## src/rtl/regfile_arb_pkg.sv

```systemverilog
// -----------------------------------------------------------------------------
// regfile_arb_pkg
//   Shared types and constants for the register-file port arbiter.
//   - arb_state_e : arbiter FSM state (INIT clear sweep, RUN, RESP_WAIT)
//   - XLEN_DEF / NREG_DEF / AW_DEF : default datapath and address geometry
//   - REG_ZERO    : architectural x0, which is never written
// -----------------------------------------------------------------------------
package regfile_arb_pkg;

  localparam int XLEN_DEF = 32;
  localparam int NREG_DEF = 32;
  localparam int AW_DEF   = 5;

  localparam logic [AW_DEF-1:0] REG_ZERO = '0;

  typedef enum logic [1:0] {
    INIT      = 2'd0,
    RUN       = 2'd1,
    RESP_WAIT = 2'd2
  } arb_state_e;

endpackage

```

## src/rtl/regfile_clear_seq.sv

```systemverilog
// -----------------------------------------------------------------------------
// regfile_clear_seq
//   Walks clear_idx from x1 up to x(NREG-1), one register per enabled cycle,
//   and raises done after the last one has been written. done is sticky
//   until reset.
// Ports:
//   clk, reset  : clock, asynchronous active-low reset
//   en          : sweep active this cycle (arbiter in INIT)
//   clear_idx   : register being cleared this cycle
//   last        : clear_idx is the final register of the sweep
//   done        : sweep finished (registered, set the cycle after last)
// -----------------------------------------------------------------------------
module regfile_clear_seq
  import regfile_arb_pkg::*;
#(
  parameter int NREG = NREG_DEF,
  parameter int AW   = AW_DEF
) (
  input  logic          clk,
  input  logic          reset,
  input  logic          en,
  output logic [AW-1:0] clear_idx,
  output logic          last,
  output logic          done
);

  assign last = (clear_idx == AW'(NREG - 1));

  always_ff @(posedge clk or negedge reset) begin
    if (!reset) begin
      clear_idx <= AW'(1);
      done      <= 1'b0;
    end else if (en) begin
      if (last) begin
        done <= 1'b1;
      end else begin
        clear_idx <= clear_idx + AW'(1);
      end
    end
  end

endmodule

```

## src/rtl/regfile_port_arbiter.sv

```systemverilog
// -----------------------------------------------------------------------------
// regfile_port_arbiter
//   Owns all address/control inputs of the register file. After reset it
//   clears x1..x31, then shares the single write port between core writeback
//   and a debug port, and borrows read port 1 for debug reads.
// Ports:
//   clk, reset                     : clock, asynchronous active-low reset
//   core_rs1_addr/core_rs2_addr    : core read addresses
//   core_wb_en/addr/data           : core writeback request
//   core_stall                     : core holds pipeline and writeback this cycle
//   init_done                      : register clear complete
//   dbg_req_valid/ready/we/addr/wdata : debug request channel
//   dbg_rsp_valid/ready/rdata      : debug response channel
//   rf_addr1/2/3, rf_we, rf_wdata  : register file controls
//   rf_rdata1                      : register file read data port 1
//   fsm_state                      : current arbiter state (observability)
//
// Handshake: a transfer happens on a channel in every cycle where valid and
// ready are both 1 at the rising clock edge. The sender keeps valid and its
// payload stable until that transfer; ready may depend combinationally on
// valid. dbg_rsp_valid stays high with stable rdata until taken.
// -----------------------------------------------------------------------------
module regfile_port_arbiter
  import regfile_arb_pkg::*;
#(
  parameter int XLEN           = XLEN_DEF,
  parameter int NREG           = NREG_DEF,
  parameter int AW             = AW_DEF,
  parameter int DBG_STARVE_MAX = 8
) (
  input  logic            clk,
  input  logic            reset,
  input  logic [AW-1:0]   core_rs1_addr,
  input  logic [AW-1:0]   core_rs2_addr,
  input  logic            core_wb_en,
  input  logic [AW-1:0]   core_wb_addr,
  input  logic [XLEN-1:0] core_wb_data,
  output logic            core_stall,
  output logic            init_done,
  input  logic            dbg_req_valid,
  output logic            dbg_req_ready,
  input  logic            dbg_req_we,
  input  logic [AW-1:0]   dbg_req_addr,
  input  logic [XLEN-1:0] dbg_req_wdata,
  output logic            dbg_rsp_valid,
  input  logic            dbg_rsp_ready,
  output logic [XLEN-1:0] dbg_rsp_rdata,
  output logic [AW-1:0]   rf_addr1,
  output logic [AW-1:0]   rf_addr2,
  output logic [AW-1:0]   rf_addr3,
  output logic            rf_we,
  output logic [XLEN-1:0] rf_wdata,
  input  logic [XLEN-1:0] rf_rdata1,
  output arb_state_e      fsm_state
);

  localparam int          SW         = $clog2(DBG_STARVE_MAX + 1);
  localparam logic [SW-1:0] STARVE_MAX = SW'(DBG_STARVE_MAX);
  localparam logic [AW-1:0] ZERO_ADDR  = AW'(REG_ZERO);

  arb_state_e      state, state_next;
  logic [SW-1:0]   starve_cnt;
  logic [AW-1:0]   clear_idx;
  logic            clear_last;
  logic            clear_en;

  logic            rsp_taken;
  logic            accept_window;
  logic            starve_force;
  logic            dbg_rd_accept;
  logic            dbg_wr_accept;

  assign fsm_state = state;
  assign clear_en  = (state == INIT);

  regfile_clear_seq #(
    .NREG (NREG),
    .AW   (AW)
  ) u_clear_seq (
    .clk       (clk),
    .reset     (reset),
    .en        (clear_en),
    .clear_idx (clear_idx),
    .last      (clear_last),
    .done      (init_done)
  );

  // A new request may be taken in RUN, or in RESP_WAIT in the very cycle the
  // outstanding response is consumed, so back-to-back requests lose no cycle.
  assign rsp_taken     = dbg_rsp_valid && dbg_rsp_ready;
  assign accept_window = (state == RUN) || ((state == RESP_WAIT) && rsp_taken);
  assign starve_force  = (starve_cnt == STARVE_MAX);

  // Reads borrow port 1 and are never held off. Writes yield to the core
  // until they have waited DBG_STARVE_MAX cycles, then the core is stalled.
  assign dbg_rd_accept = accept_window && dbg_req_valid && !dbg_req_we;
  assign dbg_wr_accept = accept_window && dbg_req_valid && dbg_req_we &&
                         (!core_wb_en || starve_force);
  assign dbg_req_ready = dbg_rd_accept || dbg_wr_accept;

  // ---------------------------------------------------------------------------
  // State register
  // ---------------------------------------------------------------------------
  always_ff @(posedge clk or negedge reset) begin
    if (!reset) begin
      state <= INIT;
    end else begin
      state <= state_next;
    end
  end

  // ---------------------------------------------------------------------------
  // Next state and register-file port steering
  // ---------------------------------------------------------------------------
  always_comb begin
    state_next = state;
    rf_addr1   = core_rs1_addr;
    rf_addr2   = core_rs2_addr;
    rf_addr3   = core_wb_addr;
    rf_wdata   = core_wb_data;
    rf_we      = 1'b0;
    core_stall = 1'b0;

    case (state)
      INIT: begin
        rf_we      = 1'b1;
        rf_addr3   = clear_idx;
        rf_wdata   = '0;
        core_stall = 1'b1;
        if (clear_last) begin
          state_next = RUN;
        end
      end

      RUN, RESP_WAIT: begin
        if (core_wb_en) begin
          rf_we = (core_wb_addr != ZERO_ADDR);
        end

        if (dbg_rd_accept) begin
          // Port 1 is taken; the core's writeback is deferred as well so
          // the core replays the whole cycle unchanged.
          core_stall = 1'b1;
          rf_addr1   = dbg_req_addr;
          rf_we      = 1'b0;
        end else if (dbg_wr_accept) begin
          // Only a forced write displaces a core writeback.
          core_stall = core_wb_en;
          rf_we      = (dbg_req_addr != ZERO_ADDR);
          rf_addr3   = dbg_req_addr;
          rf_wdata   = dbg_req_wdata;
        end

        if (dbg_req_ready) begin
          state_next = RESP_WAIT;
        end else if ((state == RESP_WAIT) && rsp_taken) begin
          state_next = RUN;
        end
      end

      default: begin
        state_next = INIT;
      end
    endcase
  end

  // ---------------------------------------------------------------------------
  // Starvation counter for debug writes
  // ---------------------------------------------------------------------------
  always_ff @(posedge clk or negedge reset) begin
    if (!reset) begin
      starve_cnt <= '0;
    end else if (dbg_req_ready) begin
      starve_cnt <= '0;
    end else if (dbg_req_valid && dbg_req_we && !starve_force) begin
      starve_cnt <= starve_cnt + SW'(1);
    end
  end

  // ---------------------------------------------------------------------------
  // Debug response register. Read data is captured from port 1 at the
  // accepting edge; write acknowledgements carry zero.
  // ---------------------------------------------------------------------------
  always_ff @(posedge clk or negedge reset) begin
    if (!reset) begin
      dbg_rsp_valid <= 1'b0;
      dbg_rsp_rdata <= '0;
    end else if (dbg_req_ready) begin
      dbg_rsp_valid <= 1'b1;
      dbg_rsp_rdata <= dbg_req_we ? '0 : rf_rdata1;
    end else if (rsp_taken) begin
      dbg_rsp_valid <= 1'b0;
    end
  end

endmodule

```

## config.mk

```make
export PLATFORM = asap7
export DESIGN_NAME = regfile_port_arbiter
export DESIGN_NICKNAME = d
export VERILOG_FILES = /design/src/rtl/regfile_arb_pkg.sv /design/src/rtl/regfile_clear_seq.sv /design/src/rtl/regfile_port_arbiter.sv
export SDC_FILE = /design/constraint.sdc
export NUM_CORES = 1
export LEC_CHECK = 0
export ABC_AREA = 0
export CAP_MARGIN = 40
export CORE_ASPECT_RATIO = 0.75
export CORE_MARGIN = 1
export CORE_UTILIZATION = 50
export CORNER = WC
export CTS_BUF_LIST = BUFx8_ASAP7_75t_R
export DETAILED_ROUTE_END_ITERATION = 16
export DONT_BUFFER_PORTS = 1
export GPL_ROUTABILITY_DRIVEN = 0
export PLACE_DENSITY = 0.75
export SLEW_MARGIN = 20
export SYNTH_ARGS = -nofsm -noshare
export SYNTH_HDL_FRONTEND = slang
export SYNTH_SLANG_ARGS = --single-unit
```

## constraint.sdc

```tcl
# times in ps, capacitances in fF
create_clock -name clk -period 510 [get_ports clk]
set_input_delay 25.5 -clock clk [delete_from_list [all_inputs] [get_ports clk]]
set_output_delay 25.5 -clock clk [all_outputs]
set_load 3 [all_outputs]
```

# Word-level counts from Yosys, hierarchy flattened

Cells that the tools add are included.
W data, S select, Z words.

Register bits: 45
Input bits: 122
Output and inout port bits: 86

Reductions and logical operators: 23
Equal/unequal tests: 6
Bitwise logic cells: 1
$add $sub $neg: 2
Muxes and demuxes: 24

Operator list:

| cell                  | number |
|---|---|
| $mux W32              | 3 |
| $pmux W32 S2          | 1 |
| $mux W5               | 4 |
| $pmux W5 S2           | 1 |
| $reduce_bool A5 Y1    | 2 |
| $logic_and A1 B1 Y1   | 8 |
| $mux W4               | 2 |
| $mux W1               | 7 |
| $mux W2               | 3 |
| $reduce_and A2 Y1     | 3 |
| $add A5 B1 Y5 const B | 1 |
| $eq A5 B5 Y1 const B  | 1 |
| $add A4 B1 Y4 const B | 1 |
| $eq A4 B4 Y1 const B  | 1 |
| $pmux W1 S2           | 2 |
| $pmux W2 S2           | 1 |
| $reduce_bool A2 Y1    | 2 |
| $logic_not A1 Y1      | 3 |
| $logic_or A1 B1 Y1    | 3 |
| $ne A3 B3 Y1 const B  | 1 |
| $eq A2 B1 Y1 const B  | 1 |
| $eq A2 B2 Y1 const B  | 1 |
| $logic_not A2 Y1      | 1 |
| $ne A2 B2 Y1 const B  | 1 |
| 2 further kinds       | 2 |

# Logic depth before layout (Yosys ltp)

Gate-level depths: netlist (run 1).

Word-level depth: 9
Depth in mapped cells: 8
Gate-level depth less buffers: 5

# Hierarchy

From an unflattened synthesis (run 1), not the netlist that was laid out.

Cells, all modules: 327
Area total of the unflattened synthesis: 41.466 um^2

By module, submodules not included:

| module               | area an instance (um^2) | times used | cells an instance |
|---|---|---|---|
| regfile_port_arbiter | 36.829                  | 1          | 294 |
| regfile_clear_seq    | 4.636                   | 1          | 33 |

# Worst setup path after synthesis (run 1)

OpenSTA, ideal clock, no wires.

Path kind: register to output
From: reg state[0], in the netlist fsm_state[0]
To: out rf_wdata[10]
Setup slack: 53.7 ps
Stages on the path, launching flop included: 9
Arrival: 430.8 ps
Path through: DFFASRHQNx1 INVx3 OR4x1 AOI21x1 AOI21x1 BUFx6f BUFx6f AO32x1 BUFx3

Longest elaborated chain between the ends: 9
Elaborated cells on any way between the ends: 13
Classes of those cells: eq/ne: 2; mux: 3; reduce/logical: 8

RTL lines:

| element                           | RTL line                                                | RTL |
|---|---|---|
| start, declared                   | regfile_port_arbiter.sv:61                              | `arb_state_e state, state_next;` |
| start signal, assigned            | regfile_port_arbiter.sv:108                             | `state <= state_next;` |
| $eq A2 B2 Y1                      | regfile_port_arbiter.sv:91, regfile_port_arbiter.sv:124 |  |
| $logic_and A1 B1 Y1               | regfile_port_arbiter.sv:91                              | `assign accept_window = (state == RUN) \|\| ((state == RESP_WAIT) && rsp_taken);` |
| $logic_or A1 B1 Y1                | regfile_port_arbiter.sv:91                              |  |
| $logic_and A1 B1 Y1               | regfile_port_arbiter.sv:96, regfile_port_arbiter.sv:97  |  |
| $logic_and A1 B1 Y1 (2 in series) | regfile_port_arbiter.sv:97                              | `assign dbg_wr_accept = accept_window && dbg_req_valid && dbg_req_we &&` |
| $mux W32                          | regfile_port_arbiter.sv:146                             | `end else if (dbg_wr_accept) begin` |
| $mux W32                          | regfile_port_arbiter.sv:140                             | `if (dbg_rd_accept) begin` |
| $pmux W32 S2 (*)                  | regfile_port_arbiter.sv:124                             | `case (state)` |
| end, declared                     | regfile_port_arbiter.sv:52                              | `output logic [XLEN-1:0] rf_wdata,` |

Mark *: on every way between the ends. The rest lies on a longest branch, timed or not.

# Worst setup path after layout (run 1)

From: reg state[0], in the netlist fsm_state[0]
To: out rf_addr3[2]

Longest elaborated chain between the ends: 9
Elaborated cells on any way between the ends: 13
Classes of those cells: eq/ne: 2; mux: 3; reduce/logical: 8

RTL lines:

| element                           | RTL line                                                | RTL |
|---|---|---|
| $eq A2 B2 Y1                      | regfile_port_arbiter.sv:91, regfile_port_arbiter.sv:124 |  |
| $logic_and A1 B1 Y1               | regfile_port_arbiter.sv:91                              |  |
| $logic_or A1 B1 Y1                | regfile_port_arbiter.sv:91                              |  |
| $logic_and A1 B1 Y1               | regfile_port_arbiter.sv:96, regfile_port_arbiter.sv:97  |  |
| $logic_and A1 B1 Y1 (2 in series) | regfile_port_arbiter.sv:97                              |  |
| $mux W5                           | regfile_port_arbiter.sv:146                             |  |
| $mux W5                           | regfile_port_arbiter.sv:140                             |  |
| $pmux W5 S2 (*)                   | regfile_port_arbiter.sv:124                             |  |
| end, declared                     | regfile_port_arbiter.sv:50                              | `output logic [AW-1:0] rf_addr3,` |

Marked as above.

==> impl_results.md, run 1 <==
* Cell Area, Placed at 41.5 um^2
* Reg2reg setup slack at 70 ps
* GRT M4 Usage at 0.0558
* Setup ws final at 22.3 ps
* Remaining Overflow, GRT at 0
* Period Utilization, post-route at 0.956
* Largest family of logic cells by synthesized area: compound AO/OA/AOI/OAI gates
* Nets@finish at 496
* First-pass GRT wire length at 1590 um
* Routed len/inst at 2.41 um
* CP endpoint kind: primary output
* Status: complete, but fails checks
* Asr flop ratio synth at 1.00
* Most Used Layer, Global Route: M2
* F_max at 2050 MHz
* Synth cell types at 26
* Worst rel slew slack at 0.404
* CP Data Required Time at 485 ps
* Vias in the first global route at 3,234
* Via/cell ratio at 7.85
* Ys Warns at 1
* M4 wire length at 143 um
* Fillcell total at 438
* Setup violators final at 0
* Die Span X at 12.6 um
* Min Hold Slack at -0.430 ps
* Synth Area per Inst at 0.129 um^2
* Failing checks: negative hold slack
* Hold Path Class: input pin to flip-flop
* Post-Place Setup Slack at 56.9 ps
* Simple-Gate Fraction of Synth Area at 0.0987
* Worst Tran Pin Value at 191 ps
* I/O pin count at 208
* CTS clk-pin slew, worst paths at 26 ps
* Share of layout cells above drive strength 1 at 0.320
* DRT iter0 DRCs at 114
* All-Layer GR Usage at 0.0970
* Startpoint Class: flip-flop
* Initial Util at 0.511
* CTS H-tree depth at 2
* Post-DRT Antenna Nets at 0
* Worst path top cell family by delay: simple AND/OR/NAND/NOR gates
* Finished Layout Cells at 433
* Die Height at 9.97 um
* Core area at 82.9 um^2
* # DRC at 0
* Most used DFF post-synth: DFFASRHQNx1
* CP Data Arrival Time at 462 ps
* Sequential share of the synthesized area at 0.402
* Final min period at 488 ps
* Slew Viols, Final at 0
* M2 usage at 0.192
* Max Cap Violations at 0
* Area growth from synthesis to layout at 9.49%
* Routed wl M3 at 437 um
* CP Max Fanout at 39
* Worst-Skew Late Latency at 68 ps
* Hold Vio Cnt, Final at 1
* Final HPWL DP at 780 um
* Adder-Cell Fraction of Synth Area at 0
* CTS tree: built
* Clk buf depth at 2
* Largest net degree at the start of global routing at 45
* Drt total wl at 1040 um
* Clock sinks at 45
* PwrDens at 11,300 nW/um^2
* RSZ-0062 raised after global routing: false
* Drt pass-1 iters at 4
* Clock Skew at 3.24 ps
* Xor and xnor fraction of the mapped netlist area at 0.0114
* Critical path class: flip-flop to primary output
* TritonCTS Buffers at 5
* CP cell instances: INVx3 -> OR4x1 -> AOI21x1 -> BUFx10 -> AND2x2 -> AO221x1
* Post-Route Setup TNS at 0 ps
* Mapped cell area at 42.4 um^2
* WL M2 at 324 um
* Compound-Gate Fraction of Synth Area at 0.315
* Slowest stage delay, CP at 99 ps
* CTS root buffer: BUFx8
* Post-synthesis cell count at 329
* PortBufs at 0
* Antenna Cells at 0
* Placed cells at 378
* Maximum VDD drop at 3680 uV
* CP bufs+invs at 2
* FP Rows at 29
* Total number of vias at 3,398
* Number of synthesized register bits at 45
* Die area at 126 um^2
* M3 GRT Util at 0.179
* Critical-path top delay cell: DFFASRHQNx1
* Static Leak at 419 nW
* Fin area at 46.4 um^2
-- worst min-delay path, cell delays in order --
cell and delay [ps]:
BUFx2 23, AO21x1 29, AOI21x1 13
-- cells in the mapped netlist, types with 6 or more instances --
cell,count,share of area
OA21x2,34,0.082
INVx1,43,0.044
AND2x2,13,0.027
NAND2x1,12,0.025
NOR2x1,6,0.012
OR3x1,7,0.014
AO32x1,34,0.094
BUFx2,36,0.062
AO21x1,41,0.085
AOI21x1,6,0.017
DFFASRHQNx1,45,0.40
AO221x1,8,0.028
BUFx3,22,0.045
-- area by class of cell --
type,instances,area [um^2],area share
Multi-Input combinational cell,176,18.1,0.389
Tap cell,58,1.69,0.0364
Timing Repair Buffer,56,4.46,0.0961
Tie cell,45,1.97,0.0424
Sequential cell,45,17.1,0.368
Clock buffer,5,0.875,0.0189
Inverter,45,2.04,0.0440
Clock inverter,3,0.262,0.00566
-- layout by cell type (no fill, tap or decap), types with 7 or more instances in the layout --
cell type     n
DFFASRHQNx1  45
TIEHIx1      45
AO221x1       7
NAND2x1      12
INVx1        42
OR3x1         7
AO21x1       41
AO32x1       34
AND2x2       13
OA21x2       34
BUFx2        50
-- power by group --
part / total [mW] / switching [mW] / leakage (nW) / internal, mW
combinational: 0.301 / 0.185 / 285 / 0.116
sequential: 0.165 / 0.0183 / 114 / 0.146
clock: 0.0572 / 0.0285 / 20.7 / 0.0286
total: 0.523 / 0.232 / 419 / 0.291
-- through the flow --
step,utilization,hold WS [ps],power (mW)
2_1_floorplan,-,-17.3,0.476
6_report,0.560,-0.430,0.523
3_3_place_gp,0.501,-10.9,0.453
3_5_place_dp,0.501,-10.3,0.456
4_1_cts,0.556,0.243,0.523
5_1_grt,0.560,4.02,0.543
-- state kept, by name, summed over array words and instances (netlist names) --
register	cells
dbg_rsp_rdata	32
starve_cnt	4
u_clear_seq.done	1
u_clear_seq.clear_idx	5
dbg_rsp_valid	1
fsm_state	2
-- metal layers --
layer  up-vias  share of wire
M3         357           0.42
M4         161           0.14
M2        1725           0.31
M5           0           0.13
M6           0              0
M1        1155              -
M7           -              0
-- path summary, 6_finish.rpt --
path | startpoint | end | cells after the start
min in group asynchronous | reset | u_clear_seq.clear_idx[0] | 5
min reg2reg | u_clear_seq.clear_idx[4] | u_clear_seq.clear_idx[4] | 1
max reg2reg | fsm_state[1] | dbg_rsp_rdata[14] | 6
max in group asynchronous | reset | dbg_rsp_rdata[13] | 6
max | fsm_state[0] | rf_addr3[2] | 6
min | dbg_req_valid | starve_cnt[0] | 3
-- cell families (layout without fill, tap and decap cells) --
group,count (synthesis),after routing
other,1,45
flip-flops,45,45
AO/OA/AOI/OAI,126,126
buffers and inverters,107,109
AND/OR/NAND/NOR,47,47
XOR/XNOR,3,3
-- repair_timing --
item | in CTS | in global routing
pin swaps | 0 | 2
hold buffers | 41 | 1
endpoints found under the setup margin | 10 | 43
setup buffers | 3 | 2
hold endpoints to repair | 81 | 1
No activity file was read; power rests on OpenSTA's default activity.
==> run 2: changes to the inputs <==
Settings changed: CORE_ASPECT_RATIO 0.75 to 1.5.
==> run 2 against run 1 <==
Compared with the run above:
- the run now ends clean
- sequential power barely moved
- combinational power rose by 1%
- register-to-register slack got worse by 21 ps
- first-iteration DRC count rose by 0.88%
- clock skew fell by 0.058 ps
==> impl_results.md, run 2 (synthesis gave the netlist of run 1 again) <==
* Nets@finish at 496 (unchanged)
* CTS clk-pin slew, worst paths at 24 ps (was 26 ps)
* Worst-Skew Late Latency at 68 ps (about the same)
* TritonCTS Buffers at 5 (unchanged)
* Clock Skew at 3.18 ps (was 3.24 ps)
* All-Layer GR Usage at 0.0885 (was 0.0970)
* CTS tree: built (unchanged)
* CP Max Fanout at 20 (was 39)
* Remaining Overflow, GRT at 0 (unchanged)
* Core area at 82.5 um^2 (was 82.9 um^2)
* Period Utilization, post-route at 0.983 (was 0.956)
* Die Height at 13.3 um (was 9.97 um)
* Post-layout util at 0.574 (was 0.560)
* Initial Util at 0.514 (was 0.511)
* Max Cap Violations at 0 (unchanged)
* Drt total wl at 988 um (was 1040 um)
* Via/cell ratio at 7.13 (was 7.85)
* CP Data Required Time at 485 ps (about the same)
* Die Span X at 9.52 um (was 12.6 um)
* Hold Path Class: input pin to asynchronous set/reset pin (was input pin to flip-flop)
* FP Rows at 41 (was 29)
* Final min period at 501 ps (was 488 ps)
* CTS root buffer: BUFx8 (unchanged)
* M4 wire length at 178 um (was 143 um)
* Min Hold Slack at 1.56 ps (was -0.430 ps)
* Routed len/inst at 2.16 um (was 2.41 um)
* I/O pin count at 208 (unchanged)
* Top flop regs: dbg_rsp_rdata: 32 flops, u_clear_seq.clear_idx: 5 flops, starve_cnt: 4 flops (unchanged)
* Fillcell total at 399 (was 438)
* Maximum VDD drop at 3480 uV (was 3680 uV)
* Largest net degree at the start of global routing at 46 (was 45)
* Multi-input logic area at 18.1 um^2 (unchanged)
* FF/Latch Area at 17.1 um^2 (unchanged)
* CP endpoint kind: primary output (unchanged)
* Drt pass-1 iters at 4 (unchanged)
* PwrDens at 11,200 nW/um^2 (was 11,300 nW/um^2)
* CP Data Arrival Time at 476 ps (was 462 ps)
* Commonest cells after routing, fill and taps aside: BUFx2, DFFASRHQNx1, TIEHIx1 (unchanged)
* Max reg flops at 32 (unchanged)
* Slew Viols, Final at 0 (unchanged)
* Area growth from synthesis to layout at 11.7% (was 9.49%)
* Routed wl M3 at 432 um (was 437 um)
* First-pass GRT wire length at 1450 um (was 1590 um)
* Post-DRT Antenna Nets at 0 (unchanged)
* CTS H-tree depth at 2 (unchanged)
* # DRC at 0 (unchanged)
* Share of layout cells above drive strength 1 at 0.320 (unchanged)
* Reg2reg setup slack at 49 ps (was 70 ps)
* Most common cell after layout, fill and taps aside: BUFx2 (unchanged)
* Antenna Cells at 0 (unchanged)
* DRT iter0 DRCs at 115 (was 114)
* Status: finished, final reports clean (was complete, but fails checks)
* Clk buf depth at 2 (unchanged)
* Hold Vio Cnt, Final at 0 (was 1)
* Top reg by flops: dbg_rsp_rdata (unchanged)
* Static Leak at 428 nW (was 419 nW)
* Total number of vias at 3,257 (was 3,398)
* Die area at 126 um^2 (about the same)
* WL M2 at 293 um (was 324 um)
* Vias in the first global route at 3,024 (was 3,234)
* Critical path class: flip-flop to primary output (unchanged)
* PortBufs at 0 (unchanged)
* Setup violators final at 0 (unchanged)
* F_max at 2000 MHz (was 2050 MHz)
* Worst Tran Pin Value at 179 ps (was 191 ps)
* Worst rel slew slack at 0.441 (was 0.404)
* Startpoint Class: flip-flop (unchanged)
* Clock sinks at 45 (unchanged)
* Final HPWL DP at 756 um (was 780 um)
-- run 2: cell types whose count changed in the layout (fill, tap and decap cells not counted), sizes merged --
| cell | delta |
|---|---|
| BUF | +2 |
| INV | -2 |
-- run 2: metal layers --
metal	vias to the layer above	global-route usage
M4	102	0.0556
M7	-	0
M3	339	0.172
M5	4	0.0478
M2	1657	0.163
M6	0	0.00154
M1	1155	-
-- run 2: final cells by class --
class,count,share of cell area
Inverter,45,0.0437
Sequential cell,45,0.360
Clock buffer,7,0.0259
Timing Repair Buffer,56,0.0958
Multi-Input combinational cell,176,0.381
Clock inverter,1,0.00123
Tap cell,82,0.0505
Tie cell,45,0.0416
-- run 2: critical path, cell delays in order, from the launching register on --
cell	delay [ps]
DFFASRHQNx1	97
INVx3	27
OR4x1	83
AOI21x1	41
BUFx10	49
AND2x2	41
AO221x1	65
-- run 2: final timing paths --
| path | start | to | cells after the start |
|---|---|---|---|
| min in group clk | dbg_req_we | fsm_state[1] | 3 |
| worst min-delay path | reset | u_clear_seq.clear_idx[1] | 3 |
| worst min register to register | u_clear_seq.clear_idx[4] | u_clear_seq.clear_idx[4] | 1 |
| worst max-delay path | fsm_state[0] | rf_addr3[1] | 6 |
| max in group asynchronous | reset | u_clear_seq.clear_idx[0] | 3 |
| worst max register to register | fsm_state[0] | dbg_rsp_rdata[11] | 6 |
-- run 2: what timing repair did --
| action | CTS | global route |
|---|---|---|
| pin swaps | 1 | 3 |
| setup endpoints to repair | 45 | 11 |
| gates cloned | 0 | 1 |
| setup buffers | 3 | 5 |
| hold buffers | 40 | 0 |
| hold endpoints to repair | 81 | 0 |
-- run 2: report_power, final --
group,internal (mW),total (mW),switching (mW)
Sequential,0.147,0.165,0.0184
Combinational,0.119,0.305,0.186
Clock,0.0367,0.0617,0.0249
Total,0.303,0.532,0.229
-- run 2: through the flow --
stage / worst slack, ps / cells / total power [mW] / TNS (ps) / area (um^2)
final: 8.81 / 457 / 0.532 / 0 / 47.4
after global routing: -2.02 / 457 / 0.550 / -2.02 / 47.4
after CTS: 7.35 / 451 / 0.527 / 0 / 46.8
after detailed placement: 29.9 / 400 / 0.455 / 0 / 42.1
after global placement: 34.2 / 400 / 0.452 / 0 / 42.1
after floorplan: 53.7 / 373 / 0.476 / 0 / 44.3
